### src/rtl/instr_execute_unit.sv
// instr_execute_unit
// Single-cycle execute stage for a small 8-bit machine. It consumes the
// 24-bit instruction word from the fetch stage and returns the branch request
// (PCSrc, immediate) that steers the PC. It holds a 4x8-bit register file,
// the Z/C flags, an 8-bit output port and a shift-add multiplier. Multi-cycle
// work (MUL) and HALT hold the PC by requesting a branch to the current PC.
//
// Ports:
//   CLK        in   1   system clock, all state updates on rising edge
//   nReset     in   1   asynchronous active-low reset
//   instr      in   24  current instruction (combinational from ROM at pc)
//   pc         in   8   current PC from the fetch stage
//   PCSrc      out  1   1 = fetch loads immediate next edge, 0 = PC+1
//   immediate  out  8   branch target
//   out_port   out  8   registered output port
//   busy       out  1   multiplier in progress
//   halted     out  1   HALT executed

module instr_execute_unit (
  input  logic        CLK,
  input  logic        nReset,
  input  logic [23:0] instr,
  input  logic [7:0]  pc,
  output logic        PCSrc,
  output logic [7:0]  immediate,
  output logic [7:0]  out_port,
  output logic        busy,
  output logic        halted
);

  typedef enum logic [1:0] {
    ST_IDLE,
    ST_MUL,
    ST_HALT
  } state_t;

  localparam logic [3:0] OP_NOP  = 4'h0;
  localparam logic [3:0] OP_LDI  = 4'h1;
  localparam logic [3:0] OP_ADD  = 4'h2;
  localparam logic [3:0] OP_SUB  = 4'h3;
  localparam logic [3:0] OP_AND  = 4'h4;
  localparam logic [3:0] OP_OR   = 4'h5;
  localparam logic [3:0] OP_XOR  = 4'h6;
  localparam logic [3:0] OP_ADDI = 4'h7;
  localparam logic [3:0] OP_JMP  = 4'h8;
  localparam logic [3:0] OP_JZ   = 4'h9;
  localparam logic [3:0] OP_JC   = 4'hA;
  localparam logic [3:0] OP_MUL  = 4'hB;
  localparam logic [3:0] OP_OUT  = 4'hC;
  localparam logic [3:0] OP_HALT = 4'hF;

  state_t      state;
  logic [7:0]  regs [4];
  logic        z_flag;
  logic        c_flag;

  // Multiplier working registers; mul_rd remembers the destination so the
  // write-back does not depend on the instruction still being presented.
  logic [15:0] acc;
  logic [15:0] mcand;
  logic [7:0]  mplier;
  logic [2:0]  cnt;
  logic [1:0]  mul_rd;

  logic [3:0]  opcode;
  logic [1:0]  rd_idx;
  logic [1:0]  rs_idx;
  logic [7:0]  imm;
  logic [7:0]  rd_val;
  logic [7:0]  rs_val;

  logic [7:0]  alu_res;
  logic        alu_c;
  logic        alu_we;
  logic        flag_we;

  logic [15:0] mul_addend;
  logic [15:0] acc_next;
  logic        mul_last;

  // Bits [15:8] of the instruction carry no meaning for this machine.
  logic        unused_instr_bits;

  assign opcode            = instr[23:20];
  assign rd_idx            = instr[19:18];
  assign rs_idx            = instr[17:16];
  assign imm               = instr[7:0];
  assign unused_instr_bits = ^instr[15:8];

  assign rd_val = regs[rd_idx];
  assign rs_val = regs[rs_idx];

  // Single-cycle ALU. The 9-bit add/subtract puts the carry (or, for SUB,
  // the borrow when rd < rs unsigned) into bit 8.
  always_comb begin
    alu_res = 8'h00;
    alu_c   = 1'b0;
    alu_we  = 1'b0;
    flag_we = 1'b0;
    case (opcode)
      OP_LDI: begin
        alu_res = imm;
        alu_we  = 1'b1;
      end
      OP_ADD: begin
        {alu_c, alu_res} = {1'b0, rd_val} + {1'b0, rs_val};
        alu_we  = 1'b1;
        flag_we = 1'b1;
      end
      OP_SUB: begin
        {alu_c, alu_res} = {1'b0, rd_val} - {1'b0, rs_val};
        alu_we  = 1'b1;
        flag_we = 1'b1;
      end
      OP_AND: begin
        alu_res = rd_val & rs_val;
        alu_we  = 1'b1;
        flag_we = 1'b1;
      end
      OP_OR: begin
        alu_res = rd_val | rs_val;
        alu_we  = 1'b1;
        flag_we = 1'b1;
      end
      OP_XOR: begin
        alu_res = rd_val ^ rs_val;
        alu_we  = 1'b1;
        flag_we = 1'b1;
      end
      OP_ADDI: begin
        {alu_c, alu_res} = {1'b0, rd_val} + {1'b0, imm};
        alu_we  = 1'b1;
        flag_we = 1'b1;
      end
      default: begin
        alu_res = 8'h00;
      end
    endcase
  end

  // One shift-add step; on the eighth step (cnt==7) acc_next is the product.
  assign mul_addend = mplier[0] ? mcand : 16'h0000;
  assign acc_next   = acc + mul_addend;
  assign mul_last   = (cnt == 3'd7);

  // Branch request. MUL and HALT freeze fetch by branching to the current pc;
  // the multiplier releases the PC on its final step so the next instruction
  // is fetched in the same edge that writes the product back.
  always_comb begin
    PCSrc     = 1'b0;
    immediate = imm;
    case (state)
      ST_HALT: begin
        PCSrc     = 1'b1;
        immediate = pc;
      end
      ST_MUL: begin
        if (!mul_last) begin
          PCSrc     = 1'b1;
          immediate = pc;
        end
      end
      default: begin
        case (opcode)
          OP_MUL, OP_HALT: begin
            PCSrc     = 1'b1;
            immediate = pc;
          end
          OP_JMP:  PCSrc = 1'b1;
          OP_JZ:   PCSrc = z_flag;
          OP_JC:   PCSrc = c_flag;
          default: PCSrc = 1'b0;
        endcase
      end
    endcase
  end

  // Main state machine: executes single-cycle ops in IDLE, steps the
  // multiplier in MUL, and parks in HALT until reset. Reset abandons any
  // multiply in flight without writing the destination register.
  always_ff @(posedge CLK or negedge nReset) begin
    if (!nReset) begin
      state    <= ST_IDLE;
      for (int i = 0; i < 4; i++) regs[i] <= 8'h00;
      z_flag   <= 1'b0;
      c_flag   <= 1'b0;
      out_port <= 8'h00;
      acc      <= 16'h0000;
      mcand    <= 16'h0000;
      mplier   <= 8'h00;
      cnt      <= 3'd0;
      mul_rd   <= 2'd0;
    end else begin
      case (state)
        ST_IDLE: begin
          if (opcode == OP_MUL) begin
            acc    <= 16'h0000;
            mcand  <= {8'h00, rd_val};
            mplier <= rs_val;
            cnt    <= 3'd0;
            mul_rd <= rd_idx;
            state  <= ST_MUL;
          end else if (opcode == OP_HALT) begin
            state <= ST_HALT;
          end else begin
            if (alu_we) regs[rd_idx] <= alu_res;
            if (flag_we) begin
              z_flag <= (alu_res == 8'h00);
              c_flag <= alu_c;
            end
            if (opcode == OP_OUT) out_port <= rd_val;
          end
        end
        ST_MUL: begin
          acc    <= acc_next;
          mcand  <= mcand << 1;
          mplier <= mplier >> 1;
          cnt    <= cnt + 3'd1;
          if (mul_last) begin
            regs[mul_rd] <= acc_next[7:0];
            z_flag       <= (acc_next[7:0] == 8'h00);
            c_flag       <= |acc_next[15:8];
            cnt          <= 3'd0;
            state        <= ST_IDLE;
          end
        end
        ST_HALT: begin
          state <= ST_HALT;
        end
        default: begin
          state <= ST_IDLE;
        end
      endcase
    end
  end

  assign busy   = (state == ST_MUL);
  assign halted = (state == ST_HALT);

endmodule

### config.mk
export PLATFORM = asap7
export DESIGN_NAME = instr_execute_unit
export DESIGN_NICKNAME = d
export VERILOG_FILES = /design/src/rtl/instr_execute_unit.sv
export SDC_FILE = /design/constraint.sdc
export NUM_CORES = 1
export LEC_CHECK = 0
export CORE_UTILIZATION = 50
export CORNER = TC
export CTS_BUF_LIST = BUFx8_ASAP7_75t_R
export DETAILED_ROUTE_END_ITERATION = 10
export DONT_BUFFER_PORTS = 1
export GPL_ROUTABILITY_DRIVEN = 1
export PLACE_DENSITY = 0.75
export SETUP_SLACK_MARGIN = 2.0
export SYNTH_ARGS = -nofsm -noshare
export SYNTH_HDL_FRONTEND = slang
export SYNTH_SLANG_ARGS = --single-unit
### constraint.sdc
# times in ps, capacitances in fF
create_clock -name CLK -period 800 [get_ports CLK]
set_clock_uncertainty 15 [all_clocks]
set_input_delay 160 -clock CLK [delete_from_list [all_inputs] [get_ports CLK]]
set_output_delay 160 -clock CLK [all_outputs]
set_load 1 [all_outputs]
# Word-level counts from Yosys, hierarchy flattened
# Cells that the tools add are included.
# op_classes
mux,51
div_mod_pow,0
order_cmp,5
add_sub_neg,5
eq_ne,23
n_mul,0
bitwise_logic,8
n_reduce_logical,17
n_shift,0
# op_table
cell,count
$mux W32,4
$mux W8,9
$bwmux W32,2
$pmux W16 S2,2
$pmux W32 S2,1
$pmux W8 S7,1
$mux W16,3
$bmux W8 S2,2
$demux W8 S2,2
$pmux W8 S2,2
$eq A4 B4 Y1 const B,6
$add A8 B8 Y9,2
$add A16 B16 Y16,1
$eq A4 B3 Y1 const B,4
$logic_not A8 Y1,2
$mux W1,11
$ne A2 B2 Y1 const B,5
$reduce_and A5 Y1,2
$ge A3 B3 Y1 const B,3
$not A2 Y3,3
$sub A8 B8 Y9,1
$and A8 B8 Y8,1
$eq A4 B2 Y1 const B,2
$or A8 B8 Y8,1
26 further kinds,37
# word_totals
ff_bits,89
input_bits,34
mem_bits_rw,0
latch_bits,0
output_inout_bits,19
memories,0
romBits,0
word_cells,122

# Logic depth before layout (Yosys ltp)
# Gate-level depths: netlist of run 1.
# depth
depth_word,11
depth_mapped,16
mapped_depth_nobuf,14

# Least setup slack after synthesis of run 1
# OpenSTA, ideal clock, no wires.
# synth_timing
kind,input -> register
from,input instr[16]
to,register z_flag
setup_ps,27.3
required_ps,757.7
slack_ps,163.7
n_path_buf,1
cell_stages,15
arrival_ps,594.0
path_cell_list,BUFx3 INVx2 OA211x2 NOR2x1 INVx1 FAx1 AND2x2 AO21x1 XNOR2x2 XNOR2x2 AO222x2 AO21x1 OR4x1 OR5x1 OAI21x1
# synth_via
elab_chain_len,11
elab_cells_between_ends,15
cone_classes,add/sub: 2; mux: 8; bitwise: 4; reduce/logical: 1
# synth_rtl
item,line_no,text
from (decl),22,"input logic [23:0] instr,"
$not A2 Y3 (not written as such) (*),91,assign rs_val = regs[rs_idx];
$bmux W8 S2 (*),91,
$mux W8 (not written as such) (*) (2 in a row),91,
"$sub A8 B8 Y9, or another cell as far along",111,"{alu_c, alu_res} = {1'b0, rd_val} - {1'b0, rs_val};"
$pmux W8 S7 (*),100,case (opcode)
$logic_not A8 Y1 (*),208,z_flag <= (alu_res == 8'h00);
$mux W1 (*),207,if (flag_we) begin
$mux W1 (*),203,end else if (opcode == OP_HALT) begin
$mux W1 (*),196,if (opcode == OP_MUL) begin
$pmux W1 S2 (*),194,case (state)
to (signal assigned),208,
to (signal assigned),221,z_flag <= (acc_next[7:0] == 8'h00);
to (decl),54,logic z_flag;
# Mark *: on every way between the ends. The rest lies on a longest branch, timed or not. The select of a mux whose other input is x is not followed.
# A chain may end at the register's enable or synchronous reset.

# Worst setup path in the final report of run 1
# Ends and elaborated chain as after synthesis.

==> flow_summary.ini, run 1 <==
[worst_setup_path]
cp_data_required_time_ps = 821
cp-end-kind = flop
arrival_ps = 604
cp-start-kind = primary input
path_delay_family = simple AND/OR/NAND/NOR gates
worst-setup-path-type = in2reg
reg2reg_slack_ps = 251
crit_buf_inv = 2
r2r-start = regs[1]
path_cells = INVx2 -> OA211x2 -> NOR2x1 -> INVx1 -> FAx1 -> AND2x2 -> AO21x1 -> XNOR2x2 -> XNOR2x2 -> AO222x2 -> AO21x1 -> OR4x1 -> OR5x1 -> OAI21x1
cpPeakStageDelay_ps = 53
reg2reg_to = z_flag
worstRegToRegCells = 14
cp_max_fo = 10
slowest_stage = OR5x1

[sta]
rsz0062_at_grt = no
worst_pin_slew_ps = 165.9
finalMaxSlewViolations = 0
fin_crit_ps = 583.2
fin_setup_tns_ps = 0
fin_crit_sh = 0.7290
max_slew_margin = 0.4815
hold_violations = 0
fmax_mhz = 1715
setup_violations = 0

[synthesis]
synth_seq_cells = 89
ys_types = 46
synthSimpleGateAreaFrac = 0.1956
synth-xor-area-share = 0.07248
syn_area_um2 = 119.7
synth_comb_area_leader = compound AO/OA/AOI/OAI gates
yosys.area_share.adder = 0.02643
async_reset_ff_frac = 1.000
avgSynthCellArea_um2 = 0.1297
synth-compound-area-share = 0.3497
ys.flop_type = DFFASRHQNx1
synth_cells = 923
seq_area_frac_synth = 0.2819
ys_warn_count = 1

[floorplanning]
rows = 57
core-area_um2 = 237.7
fp.dieH_um = 17.47
start_util = 0.5036
num_io_pins = 53
dieArea_um2 = 305.2
die-width_um = 17.47

[detailed_routing]
ant_nets = 0
vias = 8935
wl_um = 2599
wl_per_cell_um = 2.402
drc = 0
drtIter0Drc = 246
drt-pass1-iter-count = 6
vias_per_cell = 8.258

[min_path]
whs_endpoint = mplier[4]
min_path_cells = 1
hp-start = mplier[4]
hold_class = reg2reg

[power_and_ir_drop]
p_leak_nw = 89.09
ir_worst_vdd_uv = 2836
powerDensity_mw_per_mm2 = 6923
p_total_mw = 0.8617

[placed_design]
gp_congestion = 0.5958
place_hpwl_um = 1918
io_buffers = 0

[run_status]
status = finished, final reports clean

[clock_tree]
cts_made_buffers = 9
numClockSinks = 89
postCtsSetupBuffers = 0
clk_latency_ps = 57
cts_resized = 0
cts_tree = done
hold_buffers = 0
cts_root_buffer = BUFx8
clockBufferDepth = 2
htreeDepth = 3
clkTransAtPathRegs_ps = 19

[global_route]
grt_pass1_wl_um = 3993
grt_usage = 0.1018
overflow = 0
grt_max_degree = 90
first_global_vias = 7583

[cells_and_area]
diodes = 0
syn_to_final_growth_pct = 3.995
finalNetCount = 1001
drive_above_1_share = 0.3223

[run]
cap_violations = 0
## cells in the mapped netlist, drive strengths merged, types with 13 or more instances
cell	number	area share
OR3	19	0.014
OA211	28	0.027
INV	93	0.035
XNOR2	46	0.062
MAJ	21	0.023
AO21	82	0.060
DFFASRHQN	89	0.28
OAI22	13	0.016
AO221	42	0.051
OA21	72	0.061
AO32	18	0.018
OAI21	33	0.032
NOR2	46	0.034
AO211	14	0.027
AND3	29	0.021
OR2	23	0.017
NAND2	60	0.044
AND2	62	0.045
BUF	59	0.038
## stage by stage
step | setup WS (ps) | instances | hold WS (ps) | area, um2 | utilization
4_1_cts | 223.0 | 1082 | 41.59 | 124.5 | 0.5237
2_1_floorplan | 163.7 | 1011 | 39.44 | 123.5 | -
5_1_grt | 208.5 | 1082 | 43.39 | 124.5 | 0.5237
3_3_place_gp | 161.9 | 1068 | 40.74 | 122.5 | 0.5153
3_5_place_dp | 159.8 | 1068 | 41.38 | 122.5 | 0.5153
6_report | 216.8 | 1082 | 41.93 | 124.5 | 0.5237
## report_power, final
group	internal [mW]	total [mW]	switching [mW]
combinational	0.236	0.477	0.241
sequential	0.209	0.293	0.0848
clock	0.0412	0.0911	0.0499
## registers in the layout, summed over array words and instances (netlist names)
register / cells
acc: 16
c_flag: 1
cnt: 3
mcand: 16
mplier: 8
mul_rd: 2
out_port: 8
regs: 32
state: 2
z_flag: 1
## layout make-up
type | instances | area, um2
clock buffer | 9 | 1.575
clock inverter | 5 | 0.4082
fill | 1260 | 113.2
inverter | 93 | 4.184
multi-input combinational | 681 | 77.11
sequential | 89 | 33.74
tap | 114 | 3.324
tie | 89 | 3.893
timing repair buffer | 2 | 0.2333
## metal layers
metal / track usage / wire length (um) / share of wire / up-vias
M1: - / - / - / 3281
M6: 0 / 0 / 0 / 0
M3: 0.2022 / 1261 / 0.49 / 600
M2: 0.2536 / 979 / 0.38 / 5001
M4: 0.01842 / 294 / 0.11 / 53
M5: 0.02266 / 63 / 0.024 / 0
M7: 0 / 0 / 0 / -
## cells in the final DEF (no fill, tap or decap), drive strengths merged, types with 23 or more instances in the layout
cell / synthesis / layout
AND2: 62 / 62
AND3: 29 / 29
AO21: 82 / 82
AO221: 42 / 42
DFFASRHQN: 89 / 89
INV: 93 / 98
NAND2: 60 / 60
NOR2: 46 / 46
OA21: 72 / 72
OA211: 28 / 28
OAI21: 33 / 33
OR2: 23 / 23
TIEHI: 1 / 89
XNOR2: 46 / 46
## cells by family (layout without fill, tap and decap cells)
kind of cell / Yosys count / in the layout
flops: 89 / 89
buf+inv: 152 / 109
xor+xnor: 54 / 54
compound gates: 344 / 344
fa+ha+maj: 23 / 23
simple gates: 260 / 260
other cells: 1 / 89
## worst max-delay path by stage
stage,depth (start not counted),endpoint,startpoint
after global placement,14,z_flag,instr[16]
final,14,z_flag,instr[16]
after global routing,5,PCSrc,state[0]
after CTS,14,z_flag,instr[16]
after detailed placement,14,z_flag,instr[16]
after floorplan,15,z_flag,instr[16]
(Power assumes the default switching activity.)
==> inputs of run 2 (changes only) <==
- PLACE_DENSITY: 0.75 -> 0.77
- clock period: 800 -> 485 ps (I/O delays scaled with it)
==> run 2 against run 1 <==
The run now ends with setup timing unresolved; final cell count increased by 6.0%; count of clock-buffer cells in the layout unchanged; sequential share of layout area shrank 1.3 points; flip-flop and latch count unchanged; critical path depth did not move; via count increased by 3.7%; die area is the same; register-to-register slack got worse by 260 ps.
==> flow_summary.ini, run 2 (same netlist as run 1, synthesis figures left out) <==
[placed_design]
place_area_um2 = 128.1
io_buffers = 0
gp_congestion = 0.6013
dp_slack_ps = -31.97
place_hpwl_um = 2049

[worst_setup_path]
cp-start-kind = flop
cp_max_fo = 3
worst-setup-path-type = reg2reg
cp-end-kind = flop
cp_data_required_time_ps = 507
arrival_ps = 520

[clock_tree]
cts_made_buffers = 9
cts_tree = done
cts_resized = 0
clockBufferDepth = 2
clkTransAtPathRegs_ps = 20
numClockSinks = 89
htreeDepth = 3
cts_root_buffer = BUFx8
clk_latency_ps = 57

[global_route]
grt_usage = 0.1077
overflow = 0
first_global_vias = 8028
grt_pass1_wl_um = 4232
grt_max_degree = 82

[sta]
finalMaxSlewViolations = 0
fin_crit_sh = 1.027
hold_violations = 0
setup_violations = 4
fmax_mhz = 2007
setup_ws_ps = -13.18
worst_pin_slew_ps = 147.4
max_slew_margin = 0.5393
fin_crit_ps = 498.2
finalHoldWorstSlack_ps = 3.431
rsz0062_at_grt = yes

[detailed_routing]
wl_m4_um = 322
wl_m3_um = 1368
drt-pass1-iter-count = 4
ant_nets = 0
wl_m2_um = 961
vias_per_cell = 8.075
drtIter0Drc = 286
vias = 9262
wl_um = 2711
wl_per_cell_um = 2.364
drc = 0

[floorplanning]
core-area_um2 = 237.7
die-width_um = 17.47
dieArea_um2 = 305.2
rows = 57
num_io_pins = 53
start_util = 0.5036
fp.dieH_um = 17.47

[cells_and_area]
multi_input_area_um2 = 77.29
largestRegisters = regs x32, acc x16, mcand x16
syn_to_final_growth_pct = 9.392
utilization = 0.5509
finalInstanceArea_um2 = 130.9
drive_above_1_share = 0.3688
largest_reg_flops = 32
regArea_um2 = 33.74
regMostFlops = regs
fill_cells = 1223
final_cell_mix = DFFASRHQNx1, TIEHIx1, INVx1
diodes = 0
finalNetCount = 1064

[power_and_ir_drop]
powerDensity_mw_per_mm2 = 11590
p_leak_nw = 97.79
p_total_mw = 1.518
ir_worst_vdd_uv = 4704

[run_status]
status = finished, violations left
violations = setup timing

[min_path]
hold_class = in2async

[run]
cap_violations = 0
run 2: cell count changes in the layout (fill, tap and decap cells not counted), sizes merged:
| cell | delta |
|---|---|
| BUF | +63 |
| CKINVDC | +1 |
| INV | +1 |
run 2: what timing repair did:
action | in CTS | in global routing
endpoints found under the setup margin | 1 | 9
hold endpoints to repair | 6 | 0
setup buffers | 3 | 0
pin swaps | 6 | 4
hold buffers | 3 | 0
run 2: through the flow:
step,TNS (ps),cells
after CTS,-6.950,1148
after floorplan,-104.7,1011
after detailed placement,-98.50,1126
after global placement,-64.52,1126
after global routing,-33.25,1147
final,-13.94,1147
run 2: layer usage:
| metal | up-vias | global-route usage | part of all wire |
|---|---|---|---|
| M1 | 3409 | - | - |
| M5 | 0 | 0.02079 | 0.022 |
| M7 | - | 0 | 0 |
| M4 | 54 | 0.01854 | 0.12 |
| M2 | 5161 | 0.2613 | 0.35 |
| M6 | 0 | 0 | 0 |
| M3 | 638 | 0.2229 | 0.50 |
run 2: final cells by class:
| cell class | instances | share of cell area |
|---|---|---|
| clock buffer | 9 | 0.01203 |
| clock inverter | 7 | 0.006682 |
| inverter | 93 | 0.03285 |
| multi-input combinational | 681 | 0.5903 |
| sequential | 89 | 0.2577 |
| tap | 114 | 0.02539 |
| tie | 89 | 0.02973 |
| timing repair buffer | 65 | 0.04532 |
run 2: critical path, stage by stage, from the launching register on:
cell         delay [ps]
DFFASRHQNx1          79
AND2x4               33
AOI211x1             21
AO211x2              33
INVx2                 9
FAx1                 27
AND2x2               27
AO21x1               18
XNOR2x2              36
XNOR2x2              26
AO222x2              39
AO21x1               26
OR4x1                34
OR5x1                42
OAI21x1              14
run 2: path summary, 6_finish.rpt:
path                       slack, ps      start        end  cells past startpoint
hold reg to reg                   41  mplier[2]  mplier[2]                      1
hold / removal                     3     nReset     cnt[1]                      0
setup reg to reg                 -13   regs[16]     z_flag                     14
max in group asynchronous        406     nReset    regs[6]                      0
min in group CLK                  38  instr[19]  mul_rd[1]                      1
setup / recovery                 -13   regs[16]     z_flag                     14
run 2: report_power, final:
| group | switching (mW) | total [mW] | internal, mW | leakage, nW |
|---|---|---|---|---|
| Combinational | 0.439 | 0.892 | 0.453 | 80.2 |
| Sequential | 0.121 | 0.464 | 0.344 | 14.6 |
| Clock | 0.0903 | 0.162 | 0.0716 | 2.94 |
| Total | 0.650 | 1.52 | 0.868 | 97.8 |
==> inputs of run 3 (changes only) <==
- ABC_AREA: unset -> 1
==> run 3 against run 2 <==
Critical endpoint is now immediate[6]; final cell count rose by 10%; synthesized cell count is 13% higher; first-iteration DRC count fell by 32%; the flow now finishes without violations; via count grew 2.3%; sequential share of layout area down 0.42 points; largest power group unchanged; register-to-register slack improved by 52 ps; critical path depth is 8 lower; count of clock-buffer cells in the layout is 2 higher; fmax rose by 9.7%.
==> flow_summary.ini, run 3 <==
[worst_setup_path]
worst-setup-path-type = reg2out
cp-start-kind = flop
cp_data_required_time_ps = 373
cp-end-kind = output port
cp_max_fo = 17
arrival_ps = 342
critPathLaunch = state[0]
r2r-start = state[1]

[min_path]
hold_class = in2async

[synthesis]
async_reset_ff_frac = 1.000
ys.flop_type = DFFASRHQNx1
synthMostInstantiatedCell = INVx1
avgSynthCellArea_um2 = 0.1190
synthTopCellsByArea = DFFASRHQNx1, NOR2x1, OAI21x1
ys_warn_count = 1
synth_cells = 1047
synth_seq_cells = 89
synth_top_area_frac = 0.2708
synth.largest_area_cell = DFFASRHQNx1
synth_common_cells = INVx1, NOR2x1, AO21x1
seq_area_frac_synth = 0.2708
ys_types = 41
syn_area_um2 = 124.6

[detailed_routing]
drtIter0Drc = 195
wl_per_cell_um = 2.192
wl_um = 2769
drc = 0
ant_nets = 0
vias_per_cell = 7.501
drt-pass1-iter-count = 4
vias = 9474

[clock_tree]
clk_latency_ps = 56
cts_made_buffers = 9
clockBufferDepth = 2
hold_buffers = 0
clkTransAtPathRegs_ps = 20
numClockSinks = 89
cts_tree = done
htreeDepth = 3
cts_root_buffer = BUFx8
cts_resized = 0
postCtsSetupBuffers = 0

[global_route]
grt_max_degree = 90
grt_usage = 0.1058
overflow = 0
grt_pass1_wl_um = 4338
first_global_vias = 8358

[power_and_ir_drop]
swShare = 0.4907
p_int_mw = 0.7558
p_leak_nw = 95.59
ir_worst_vdd_uv = 4683
switching_power_mw = 0.7283
power_frac_seq = 0.281
powerDensity_mw_per_mm2 = 11150
power_frac_comb = 0.607
clkPwrFrac = 0.112

[cells_and_area]
finalNetCount = 1178
final_cell_mix = INVx1, NOR2x1, AO21x1
regMostFlops = regs
diodes = 0
final_common_cell = INVx1
drive_above_1_share = 0.1726
largestRegisters = regs x32, acc x16, mcand x16
largest_reg_flops = 32
layout.cells.non_filler = 1263
fill_cells = 1338
syn_to_final_growth_pct = 6.823
utilization = 0.5408

[floorplanning]
start_util = 0.5062
core-area_um2 = 246.1
die-width_um = 17.78
num_io_pins = 53
rows = 58
fp.dieH_um = 17.78
dieArea_um2 = 316.3

[sta]
fmax_mhz = 2202
finalMaxSlewViolations = 0
hold_violations = 0
fin_crit_ps = 454.1
setup_violations = 0
max_slew_margin = 0.4847
rsz0062_at_grt = no
fin_crit_sh = 0.9364
worst_pin_slew_ps = 164.9

[placed_design]
placed_cells = 1247
io_buffers = 0
place_hpwl_um = 2184
gp_congestion = 0.6115

[run]
cap_violations = 0

[run_status]
status = finished, final reports clean
[run 3: changes by cell type in the layout (fill, tap and decap cells not counted), sizes merged, moves of 32 or more]
cell / change
NOR2: +116
INV: +64
NAND2: +55
AOI21: +53
OAI21: +53
AO221: -41
XNOR2: -40
BUF: -32
[run 3: layer usage]
layer	global-route usage	up-vias	wire length, um
M1	-	3550	-
M2	0.2529	5218	982
M3	0.2219	654	1421
M4	0.02053	52	308
M5	0.01870	0	56
M6	0	0	0
M7	0	-	0
[run 3: cells by family after synthesis]
group	share of synthesized area
AOI/OAI and AO/OA	0.3141
xor gates and xnor gates	0.03090
adders and majority gates	0.004331
buffers and inverters	0.09024
DFF	0.2708
other	0.0003511
and+or+nand+nor	0.2892
[run 3: critical path: stages, from the launching register on]
cell and delay, ps:
DFFASRHQNx1 69, INVx1 59, NOR2x1 36, OR3x1 34
AND2x2 41, NOR2x1 19, AO21x1 21
[run 3: path summary, 6_finish.rpt]
kind / end / cells past startpoint / slack, ps
hold reg to reg: mplier[7] / 1 / 40
hold / removal: regs[29] / 0 / 5
setup reg to reg: regs[1] / 10 / 39
setup / recovery: immediate[6] / 6 / 31
min in group CLK: mul_rd[1] / 1 / 33
max in group asynchronous: acc[8] / 0 / 403
[run 3: per-stage QoR]
step / setup TNS, ps / instance area [um2] / hold WS [ps] / total power [mW] / setup slack, ps
after floorplan: -6.330 / 128.4 / 38.28 / 1.205 / -6.330
after global placement: 0 / 130.7 / 40.91 / 1.306 / 13.66
after detailed placement: 0 / 130.7 / 40.90 / 1.315 / 10.75
after CTS: 0 / 133.1 / 6.210 / 1.480 / 26.99
after global routing: 0 / 133.1 / 1.066 / 1.538 / 11.38
final: 0 / 133.1 / 5.139 / 1.484 / 30.86
[run 3: power by group through the flow]
stage / registers, mW / logic, mW / clock network, mW
floorplan: 0.408 / 0.798 / 0
global placement: 0.420 / 0.886 / 0
detailed placement: 0.421 / 0.894 / 0
CTS: 0.416 / 0.896 / 0.168
global route: 0.422 / 0.941 / 0.175
finish: 0.417 / 0.901 / 0.166
[run 3: final cells by class]
class / count / area [um2] / share of cell area
clock inverters: 5 / 0.4666 / 0.003506
repair buffers: 31 / 2.887 / 0.02169
inverters: 158 / 7.232 / 0.05434
tie cells: 89 / 3.893 / 0.02925
clock buffers: 11 / 1.925 / 0.01446
well taps: 116 / 3.383 / 0.02542
flip-flops and latches: 89 / 33.74 / 0.2535
multi-input cells: 764 / 79.55 / 0.5978
